File: config.mk
export PLATFORM = ihp-sg13g2
export DESIGN_NAME = gpio_port_pcint
export DESIGN_NICKNAME = d
export VERILOG_FILES = /design/src/rtl/gpio_port_pcint.sv
export SDC_FILE = /design/constraint.sdc
export NUM_CORES = 1
export LEC_CHECK = 0
export BUFFER_PORTS_ARGS = -buffer_cell sg13g2_buf_2
export CAP_MARGIN = 10
export CORE_ASPECT_RATIO = 0.7
export CORE_MARGIN = 30
export CORE_UTILIZATION = 46
export CTS_BUF_LIST = sg13g2_buf_16
export CTS_CLUSTER_DIAMETER = 150
export DETAILED_ROUTE_END_ITERATION = 10
export GPL_TIMING_DRIVEN = 0
export PLACE_DENSITY = 0.81
export SLEW_MARGIN = 20
export SYNTH_ARGS = -nofsm -noshare
export SYNTH_HDL_FRONTEND = slang
export SYNTH_SLANG_ARGS = --single-unit
export TNS_END_PERCENT = 10
File: constraint.sdc
create_clock -name clk -period 1.3 [get_ports clk]
set_clock_uncertainty 0.2 [all_clocks]
set_input_delay 0.13 -clock clk [delete_from_list [all_inputs] [get_ports clk]]
set_output_delay 0.13 -clock clk [all_outputs]
set_load 0.02 [all_outputs]
File: src/rtl/gpio_port_pcint.sv
// rtl/gpio_port_pcint.sv - GPIO port with DDR/PORT/PIN registers, pad synchroniser and pin-change interrupt
module gpio_port_pcint #(
    parameter int WIDTH       = 8,
    parameter int DDR_DEFAULT = 0,
    parameter int SYNC_STAGES = 2,
    parameter int EDGE_MODE   = 0
) (
    input  logic             clk,
    input  logic             clr,
    input  logic             ddr_we,
    input  logic [WIDTH-1:0] ddr_wdata,
    input  logic             port_we,
    input  logic [WIDTH-1:0] port_wdata,
    input  logic             pin_we,
    input  logic [WIDTH-1:0] pin_wdata,
    input  logic             pcmsk_we,
    input  logic [WIDTH-1:0] pcmsk_wdata,
    input  logic             pcif_clr,
    input  logic [WIDTH-1:0] pad_in,
    output logic [WIDTH-1:0] ddr_out,
    output logic [WIDTH-1:0] port_out,
    output logic [WIDTH-1:0] pin_out,
    output logic [WIDTH-1:0] pcmsk_out,
    output logic [WIDTH-1:0] pad_oe,
    output logic [WIDTH-1:0] pad_do,
    output logic [WIDTH-1:0] pad_pu,
    output logic             pcif,
    output logic             irq
);

    localparam int              CW      = $clog2(SYNC_STAGES + 2);
    localparam logic [CW-1:0]   ARM_MAX = CW'(SYNC_STAGES + 1);
    localparam logic [WIDTH-1:0] RST_VAL = (DDR_DEFAULT != 0) ? '1 : '0;

    logic [WIDTH-1:0] sync_q [SYNC_STAGES];
    logic [WIDTH-1:0] prev_pin;
    logic [WIDTH-1:0] change;
    logic [CW-1:0]    arm_cnt;
    logic             armed;
    logic             hit;

    always_comb begin
        change = '0;
        if (EDGE_MODE == 1)
            change = pin_out & ~prev_pin;
        else if (EDGE_MODE == 2)
            change = ~pin_out & prev_pin;
        else
            change = pin_out ^ prev_pin;
    end

    // Arming masks the synchroniser filling up with a static high pad after reset.
    assign armed = (arm_cnt == ARM_MAX);
    assign hit   = (|(change & pcmsk_out)) & armed;

    always_ff @(posedge clk) begin
        if (clr) begin
            ddr_out   <= RST_VAL;
            port_out  <= RST_VAL;
            pcmsk_out <= '0;
            pcif      <= 1'b0;
            prev_pin  <= '0;
            arm_cnt   <= '0;
            for (int i = 0; i < SYNC_STAGES; i++)
                sync_q[i] <= '0;
        end else begin
            if (ddr_we)
                ddr_out <= ddr_wdata;
            if (pcmsk_we)
                pcmsk_out <= pcmsk_wdata;
            if (port_we)
                port_out <= port_wdata;
            else if (pin_we)
                port_out <= port_out ^ pin_wdata;
            sync_q[0] <= pad_in;
            for (int i = 1; i < SYNC_STAGES; i++)
                sync_q[i] <= sync_q[i-1];
            prev_pin <= pin_out;
            if (!armed)
                arm_cnt <= arm_cnt + 1'b1;
            pcif <= hit | (pcif & ~pcif_clr);
        end
    end

    assign pin_out = sync_q[SYNC_STAGES-1];
    assign pad_oe  = ddr_out;
    assign pad_do  = port_out & ddr_out;
    assign pad_pu  = port_out & ~ddr_out;
    assign irq     = pcif;

endmodule

# --- After elaboration in Yosys (flattened, before gate mapping) ---
# Memories as Yosys holds them, arrays and structs flattened.
# Cells that the tools add are included.
classes:
  addsub: 1
  eq_ne: 1
  muxes: 7
  n_bitwise: 12
  reduce_logical: 2
ops:
  columns: ["op", "n"]
  rows:
  - ["two-way mux 8 bit", 4]
  - ["AND 8 bit", 3]
  - ["bitwise XOR 8 bit", 2]
  - ["inverter 8 bit", 1]
  - ["OR reduction 8 bit", 1]
  - ["two-way mux 1 bit", 3]
  - ["bitwise OR 1 bit", 3]
  - ["adder 2 x 1 -> 2 bit, second input constant", 1]
  - ["AND 1 bit", 2]
  - ["== test 2 bit, second input constant", 1]
  - ["nonzero test 2 bit", 1]
  - ["inverter 1 bit", 1]
totals:
  register_bits: 35
  ram_bits: 16
  input_bits: 47
  memories: 1
mem_list:
  columns: ["memory", "words", "width", "read_ports", "rd_ports_with_merged_regs", "write_ports", "line_no", "text"]
  rows:
  - ["sync_q", 2, 8, 2, 0, 2, "35", "logic [WIDTH-1:0] sync_q [SYNC_STAGES];"]

# --- Logic depth before layout (Yosys ltp) ---
# Gate-level depths: netlist of the first run.
logic_depth:
  ltp_word: 5
  depth_mapped: 4
  ltp_nobuf: 4

# --- Worst setup path after synthesis of the first run ---
# Ideal clock, no wire load.
synth_timing:
  kind: "reg2reg"
  from: "memory sync_q[1][1], in the netlist sync_q[0][9]"
  to: "register pcif, in the netlist irq"
  arrival_ns: 0.581
  required_ns: 0.981
  slack_ns: 0.400
  stages_incl_launch_ff: 5
  period_less_slack_ns: 0.900
  cell_sequence: "dfrbpq_1 xor2_1 a22oi_1 nand4_1 a21o_1"
synth_rtl:
  columns: ["item", "line_no", "text"]
  rows:
  - ["start: declaration", "35", null]
  - ["end signal: assignment", "81", "pcif <= hit | (pcif & ~pcif_clr);"]
  - ["end: declaration", "27", "output logic pcif,"]

==> impl_metrics.env, run 1 <==
export IMPL_h_tree_depth=3
export IMPL_final_common_cell="buf_2"
export IMPL_relSlewSlack=0.917
export IMPL_postLayoutCellArea_um2=6370
export IMPL_grt_first_pass_wirelength_mm=15.5
export IMPL_clock_path_buffers=2
export IMPL_die_h_um=139
export IMPL_synth_seq_cells=51
export IMPL_grt_ovfl_total=0
export IMPL_ant_nets=0
export IMPL_nWellTaps=0
export IMPL_metal2_length_mm=6.68
export IMPL_port_buffers=103
export IMPL_crit_slowest_cell="dfrbpq_1"
export IMPL_clockRootBuffer="buf_16"
export IMPL_slew_viol_final=0
export IMPL_ctsResizeCount=0
export IMPL_postPlaceCellArea_um2=5440
export IMPL_drt_pre_antenna_iters=4
export IMPL_numCtsBuffers=9
export IMPL_cap_violations=0
export IMPL_drc_errors=0
export IMPL_clk_latency_ps=160
export IMPL_wirelength_mm=10.7
export IMPL_die_area_um2=24000
export IMPL_fin_util=0.750
export IMPL_worst_pin_slew_ps=209
export IMPL_rsz0062_at_grt="false"
export IMPL_critPathKind="reg2reg"
export IMPL_synth_area_leaders="dfrbpq_1, nor2b_1, nand2b_1"
export IMPL_worstHoldPathType="in2reg"
export IMPL_p_int_mw=3.44
export IMPL_n_antenna_cell=0
export IMPL_power_frac_clock=0.353
export IMPL_finalSetupViolations=0
export IMPL_power_switching_uw=674
export IMPL_cts_tree="built"
export IMPL_max_stage_delay_ps=200
export IMPL_antenna_found_initial=0
export IMPL_coreArea_um2=8490
export IMPL_die_w_um=173
export IMPL_netlist_cell_type_count=18
export IMPL_via_per_inst=4.64
export IMPL_cp_cell_sequence="xor2_1 > a22oi_1 > nand4_1 > a21o_1"
export IMPL_swShare=0.164
export IMPL_metal4_length_um=171
export IMPL_grt_pass1_vias=2046
export IMPL_critical_path_startpoint_type="register"
export IMPL_hold_viol=0
export IMPL_ys_warn_count=1
export IMPL_syn_cell_area_um2=4090
export IMPL_synthCells=227
export IMPL_track_usage=0.0612
export IMPL_power_frac_seq=0.547
export IMPL_combinationalPowerShare=0.100
export IMPL_critPathTopFamily="compound AO/OA/AOI/OAI gates"
export IMPL_drive_gt1_frac=0.273
export IMPL_mostFrequentLayoutCells="buf_2, dfrbpq_1, tiehi, nor2b_1, dlygate4sd3_1"
export IMPL_irDropWorstVdd_mv=6.97
export IMPL_metal3_wirelength_mm=3.88
export IMPL_final_nets=476
export IMPL_path_clk_slew_ps=20
export IMPL_fillers=374
export IMPL_yosys_area_top_type="dfrbpq_1"
export IMPL_std_cell_rows=20
export IMPL_fmax_mhz=1010
export IMPL_clkSinkCount=51
export IMPL_drt_iter0_drc=99
export IMPL_gp_congestion=0.531
export IMPL_crit_arrival_ps=840
export IMPL_p_leak_nw=185
export IMPL_required_ps=1150
export IMPL_wl_per_cell_um=24.9
export IMPL_seq_area_frac_synth=0.611
export IMPL_cp_num_buf_inv=0
export IMPL_crit_fanout=3
export IMPL_drv_fanout=0
export IMPL_tns_ps=0
export IMPL_finalCritPeriodShare=0.762
export IMPL_hpwl_mm=8.53
export IMPL_syn_avg_cell_area_um2=18.0
export IMPL_cp_end_kind="register"
export IMPL_top_layer="Metal4"
export IMPL_synth_top_area_frac=0.611
export IMPL_area_growth_pct=55.8
export IMPL_initial_core_util=0.481
export IMPL_ios=105
export IMPL_power_density_nw_per_um2=647
export IMPL_grt_max_degree=9
export IMPL_min_period_ps=991
export IMPL_num_vias=2005
export IMPL_outcome="complete, no violations"
[state kept, by name, summed over array words and instances, names as in the netlist]
register / flops
pcmsk_out: 8
prev_pin: 8
irq: 1
port_out: 8
sync_q: 16
arm_cnt: 2
ddr_out: 8
[through the flow]
stage / worst slack [ps] / std cells / power (mW) / hold slack, ps
3_5_place_dp: 244 / 388 / 2.62 / 47.8
6_report: 309 / 432 / 4.12 / 19.0
2_1_floorplan: 400 / 277 / 2.45 / 20.1
5_1_grt: 263 / 432 / 4.23 / 21.5
4_1_cts: 324 / 432 / 4.14 / 5.92
3_3_place_gp: 332 / 380 / 2.60 / 48.0
[repair_timing]
action                                 in CTS  in global routing
setup buffers                               0                  0
hold buffers                               30                  0
endpoints found under the hold margin      30                  0
[final timing paths]
path | depth (start not counted) | end | slack (ps) | startpoint
worst max-delay path | 4 | irq$_SDFF_PP0_ | 310 | sync_q[0][14]$_SDFF_PP0_
worst min register to register | 1 | sync_q[0][11]$_SDFF_PP0_ | 60 | sync_q[0][3]$_SDFF_PP0_
worst max register to register | 4 | irq$_SDFF_PP0_ | 310 | sync_q[0][14]$_SDFF_PP0_
worst min-delay path | 4 | port_out[7]$_SDFFE_PP0P_ | 20 | port_wdata[7]
[power groups by stage]
stage | sequential, mW | combinational, mW | clock (mW)
finish | 2.25 | 0.412 | 1.45
floorplan | 2.28 | 0.169 | 0
global route | 2.26 | 0.446 | 1.53
detailed placement | 2.27 | 0.351 | 0
CTS | 2.25 | 0.409 | 1.48
global placement | 2.26 | 0.337 | 0
[Yosys cell counts]
library cell  count
a21oi_1          18
nor2_1            8
nand2b_1         24
and2_1            8
nand2_1          24
nand4_1           1
o21ai_1           8
a21o_1            1
tiehi             1
buf_1            20
xnor2_1           8
inv_1             3
nor3_1            2
xor2_1            8
a22oi_1           4
dfrbpq_1         51
nor2b_1          32
buf_2             6
[per-layer routing]
layer,GRT usage,vias up
Metal1,-,1106
Metal2,0.175,860
Metal3,0.0793,39
Metal4,0,0
Metal5,0,-
[cells by family (layout without fill, tap and decap cells)]
group | after synthesis | in the layout | share of synthesized area
flip-flops | 51 | 51 | 0.611
other | 1 | 51 | 0.00178
AO/OA/AOI/OAI | 31 | 31 | 0.0714
AND/OR/NAND/NOR | 99 | 99 | 0.206
XOR/XNOR | 16 | 16 | 0.0568
buffers and inverters | 29 | 184 | 0.0528
[tightest hold or removal path, delay by kind of cell]
family | cells | cell delay, ps
and+or+nand+nor | 2 | 110
buffers and inverters | 1 | 60
AOI/OAI and AO/OA | 1 | 50
[area by class of cell]
class | count | area (um2) | share of cell area
plain buffers | 26 | 200 | 0.0313
clock buffers | 9 | 408 | 0.0641
clock inverters | 5 | 27.2 | 0.00427
inverters | 3 | 16.3 | 0.00256
multi-input cells | 146 | 1370 | 0.215
flip-flops and latches | 51 | 2500 | 0.392
tie cells | 51 | 370 | 0.0581
repair buffers | 141 | 1480 | 0.233
Power figures use the tool's default switching activity.
==> run 2, diff against run 1 <==
Clock period 1.3 ns to 1 ns, I/O delays scaled along.
==> impl_metrics.env, run 2 (synthesis results as in run 1) <==
export IMPL_outcome="finished, violations left"
export IMPL_violations="setup timing"
export IMPL_area_growth_pct=59.9
export IMPL_path_clk_slew_ps=20
export IMPL_largest_register="sync_q"
export IMPL_layout_setup_ws_ps=-16.9
export IMPL_finalPower_mw=5.40
export IMPL_numCtsBuffers=9
export IMPL_largest_reg_flops=16
export IMPL_post_place_ws_ps=-26.3
export IMPL_clockRootBuffer="buf_16"
export IMPL_ant_nets=0
export IMPL_worstHoldPathType="in2reg"
export IMPL_hold_viol=0
export IMPL_track_usage=0.0643
export IMPL_grt_max_degree=9
export IMPL_h_tree_depth=3
export IMPL_worst_hold_slack_ps=7.13
export IMPL_drc_errors=0
export IMPL_ios=105
export IMPL_tns_ps=-16.9
export IMPL_crit_fanout=3
export IMPL_via_per_inst=4.72
export IMPL_grt_ovfl_total=0
export IMPL_grt_first_pass_wirelength_mm=16.4
export IMPL_mostFrequentLayoutCells="buf_2, tiehi, dfrbpq_1, dlygate4sd3_1, nor2b_1"
export IMPL_clk_latency_ps=160
export IMPL_cts_setup_buffers=0
export IMPL_drt_iter0_drc=107
export IMPL_crit_arrival_ps=870
export IMPL_port_buffers=103
export IMPL_metal3_wirelength_mm=4.13
export IMPL_cts_tree="built"
export IMPL_metal2_length_mm=7.00
export IMPL_critPathKind="reg2reg"
export IMPL_cap_violations=0
export IMPL_die_h_um=139
export IMPL_critical_path_startpoint_type="register"
export IMPL_finalCritPeriodShare=1.02
export IMPL_n_antenna_cell=0
export IMPL_nWellTaps=0
export IMPL_num_vias=2085
export IMPL_initial_core_util=0.481
export IMPL_die_area_um2=24000
export IMPL_wirelength_mm=11.4
export IMPL_power_density_nw_per_um2=826
export IMPL_gp_congestion=0.531
export IMPL_worst_pin_slew_ps=220
export IMPL_clkSinkCount=51
export IMPL_min_period_ps=1020
export IMPL_cp_end_kind="register"
export IMPL_metal4_length_um=239
export IMPL_drive_gt1_frac=0.274
export IMPL_coreArea_um2=8490
export IMPL_drv_fanout=0
export IMPL_rsz0062_at_grt="true"
export IMPL_hpwl_mm=8.53
export IMPL_final_common_cell="buf_2"
export IMPL_irDropWorstVdd_mv=13.5
export IMPL_clock_path_buffers=2
export IMPL_wl_per_cell_um=25.7
export IMPL_p_leak_nw=180
export IMPL_fmax_mhz=983
export IMPL_antenna_found_initial=0
export IMPL_slew_viol_final=0
export IMPL_die_w_um=173
export IMPL_std_cell_rows=20
export IMPL_drt_pre_antenna_iters=4
export IMPL_relSlewSlack=0.912
export IMPL_grt_pass1_vias=2137
export IMPL_required_ps=850
export IMPL_final_nets=486
export IMPL_finalSetupViolations=1
==> run 2: final cells by class <==
type | count | area [um2]
Multi-Input combinational cell | 146 | 1370
Timing Repair Buffer | 151 | 1640
Fill cell | 350 | 1960
Tie cell | 51 | 370
Sequential cell | 51 | 2500
Clock inverter | 5 | 27.2
Clock buffer | 9 | 408
Buffer | 26 | 200
Inverter | 3 | 16.3
==> run 2: worst paths after layout <==
check | start | endpoint | slack [ps] | depth (start not counted)
min reg2reg | sync_q[0][1]$_SDFF_PP0_ | sync_q[0][9]$_SDFF_PP0_ | 50 | 1
max | sync_q[0][13]$_SDFF_PP0_ | irq$_SDFF_PP0_ | -20 | 4
min | port_we | port_out[3]$_SDFFE_PP0P_ | 7 | 4
max reg2reg | sync_q[0][13]$_SDFF_PP0_ | irq$_SDFF_PP0_ | -20 | 4
==> run 2: timing repair <==
action | in CTS | in global routing
hold buffers | 40 | 0
gates resized for setup | 0 | 4
endpoints found under the setup margin | 0 | 3
hold endpoints to repair | 33 | 0
==> run 2: metal layers <==
| layer | GRT usage | vias up | part of all wire |
|---|---|---|---|
| Metal1 | - | 1124 | - |
| Metal2 | 0.183 | 915 | 0.62 |
| Metal3 | 0.0843 | 46 | 0.36 |
| Metal4 | 0 | 0 | 0.021 |
| Metal5 | 0 | - | 0 |
==> run 2: worst max-delay path, stage by stage, from the launching register on <==
cell	delay, ps
dfrbpq_1	190
xor2_1	110
a22oi_1	100
nand4_1	160
a21o_1	130
==> run 2: power breakdown <==
part / internal (mW) / switching, mW
Sequential: 2.88 / 0.0516
Combinational: 0.298 / 0.267
Clock: 1.32 / 0.580
Total: 4.50 / 0.898
==> run 2: per-stage QoR <==
| step | utilization | cell area (um2) | std cells |
|---|---|---|---|
| after detailed placement | 0.641 | 5440 | 388 |
| after global placement | 0.634 | 5390 | 380 |
| after global routing | 0.770 | 6540 | 442 |
| after CTS | 0.769 | 6530 | 442 |
| final | 0.770 | 6540 | 442 |
| after floorplan | - | 4450 | 277 |
==> run 3, diff against run 2 <==
Settings changed: CORE_ASPECT_RATIO 0.7 to 0.9, CTS_BUF_LIST sg13g2_buf_16 to not set.
==> impl_metrics.env, run 3 (synthesis results as in run 1) <==
export IMPL_outcome="finished, violations left"
export IMPL_clk_latency_ps=230
export IMPL_violations="hold timing"
export IMPL_final_nets=490
export IMPL_ant_nets=0
export IMPL_slew_viol_final=0
export IMPL_postLayoutCellArea_um2=6390
export IMPL_worstHoldPathType="in2reg"
export IMPL_gp_congestion=0.550
export IMPL_std_cell_rows=23
export IMPL_clockRootBuffer="buf_4"
export IMPL_crit_fanout=3
export IMPL_final_common_cell="buf_2"
export IMPL_post_place_ws_ps=-20.9
export IMPL_cap_violations=0
export IMPL_finalCritPeriodShare=0.992
export IMPL_worst_pin_slew_ps=200
export IMPL_crit_arrival_ps=910
export IMPL_cts_tree="built"
export IMPL_drc_errors=0
export IMPL_fmax_mhz=1010
export IMPL_grt_max_degree=9
export IMPL_nWellTaps=0
export IMPL_fin_util=0.744
export IMPL_grt_ovfl_total=0
export IMPL_track_usage=0.0625
export IMPL_irDropWorstVdd_mv=6.70
export IMPL_numCtsBuffers=9
export IMPL_layoutNonFillerInstCount=446
export IMPL_hold_viol=13
export IMPL_area_growth_pct=56.4
export IMPL_largest_register="sync_q"
export IMPL_coreArea_um2=8600
export IMPL_wirelength_mm=11.3
export IMPL_clkSinkCount=51
export IMPL_clock_path_buffers=2
export IMPL_rsz0062_at_grt="true"
export IMPL_finalSetupViolations=0
export IMPL_dp_cells=388
export IMPL_postPlaceCellArea_um2=5440
export IMPL_drive_gt1_frac=0.312
export IMPL_worst_hold_slack_ps=-77.2
export IMPL_p_leak_nw=185
export IMPL_ios=105
export IMPL_required_ps=920
export IMPL_h_tree_depth=3
export IMPL_tns_ps=0
export IMPL_num_vias=2071
export IMPL_grt_pass1_vias=2134
export IMPL_cts_hold_buf=44
export IMPL_cp_end_kind="register"
export IMPL_die_area_um2=23800
export IMPL_cts_setup_buffers=0
export IMPL_critPathKind="reg2reg"
export IMPL_drt_iter0_drc=115
export IMPL_hpwl_mm=8.33
export IMPL_largest_reg_flops=16
export IMPL_die_w_um=159
export IMPL_n_antenna_cell=0
export IMPL_initial_core_util=0.476
export IMPL_die_h_um=149
export IMPL_finalPower_mw=4.29
export IMPL_antenna_found_initial=0
export IMPL_port_buffers=103
export IMPL_drt_pre_antenna_iters=4
export IMPL_power_density_nw_per_um2=671
export IMPL_path_clk_slew_ps=50
export IMPL_critical_path_startpoint_type="register"
export IMPL_mostFrequentLayoutCells="buf_2, tiehi, dlygate4sd3_1, dfrbpq_1, nor2b_1"
export IMPL_drv_fanout=0
export IMPL_wl_per_cell_um=25.3
export IMPL_min_period_ps=992
export IMPL_via_per_inst=4.64
export IMPL_relSlewSlack=0.920
export IMPL_layout_setup_ws_ps=7.53
export IMPL_grt_first_pass_wirelength_mm=16.0
run 3: changes by cell type in the layout (fill, tap and decap cells not counted), sizes merged:
cell,before,now
dlygate4sd2,1,0
dlygate4sd3,39,44
run 3: cell type report:
cell class                 instances  area, um2
sequential                        51       2530
fill                             393       2200
timing repair buffer             155       1740
multi-input combinational        146       1380
tie                               51        370
buffer                            26        200
clock buffer                       9        131
clock inverter                     5       27.2
inverter                           3       16.3
run 3: path summary, 6_finish.rpt:
check	from	endpoint	slack [ps]	cells past startpoint
worst max-delay path	sync_q[0][8]$_SDFF_PP0_	irq$_SDFF_PP0_	8	4
worst min-delay path	pcmsk_we	pcmsk_out[0]$_SDFFE_PP0P_	-80	3
worst max register to register	sync_q[0][8]$_SDFF_PP0_	irq$_SDFF_PP0_	8	4
worst min register to register	sync_q[0][7]$_SDFF_PP0_	sync_q[0][15]$_SDFF_PP0_	60	1
run 3: where the power goes:
group | total (mW) | internal, mW | switching, mW
sequential | 2.93 | 2.88 | 0.0515
clock | 0.775 | 0.347 | 0.428
combinational | 0.585 | 0.316 | 0.268
run 3: worst max-delay path: stages (launching register included):
cell      delay (ps)
dfrbpq_2         200
xor2_1           100
a22oi_1          100
nand4_1          160
a21o_1           130
run 3: timing repair:
action,CTS,global route
pin swaps,3,4
gates resized for setup,4,20
endpoints found under the hold margin,33,12
endpoints found under the setup margin,2,22
run 3: routing by layer:
metal | up-vias | track usage | wire (um)
Metal1 | 1128 | - | -
Metal2 | 901 | 0.183 | 6990
Metal3 | 42 | 0.0779 | 3890
Metal4 | 0 | 0.00328 | 389
Metal5 | - | 0 | 0
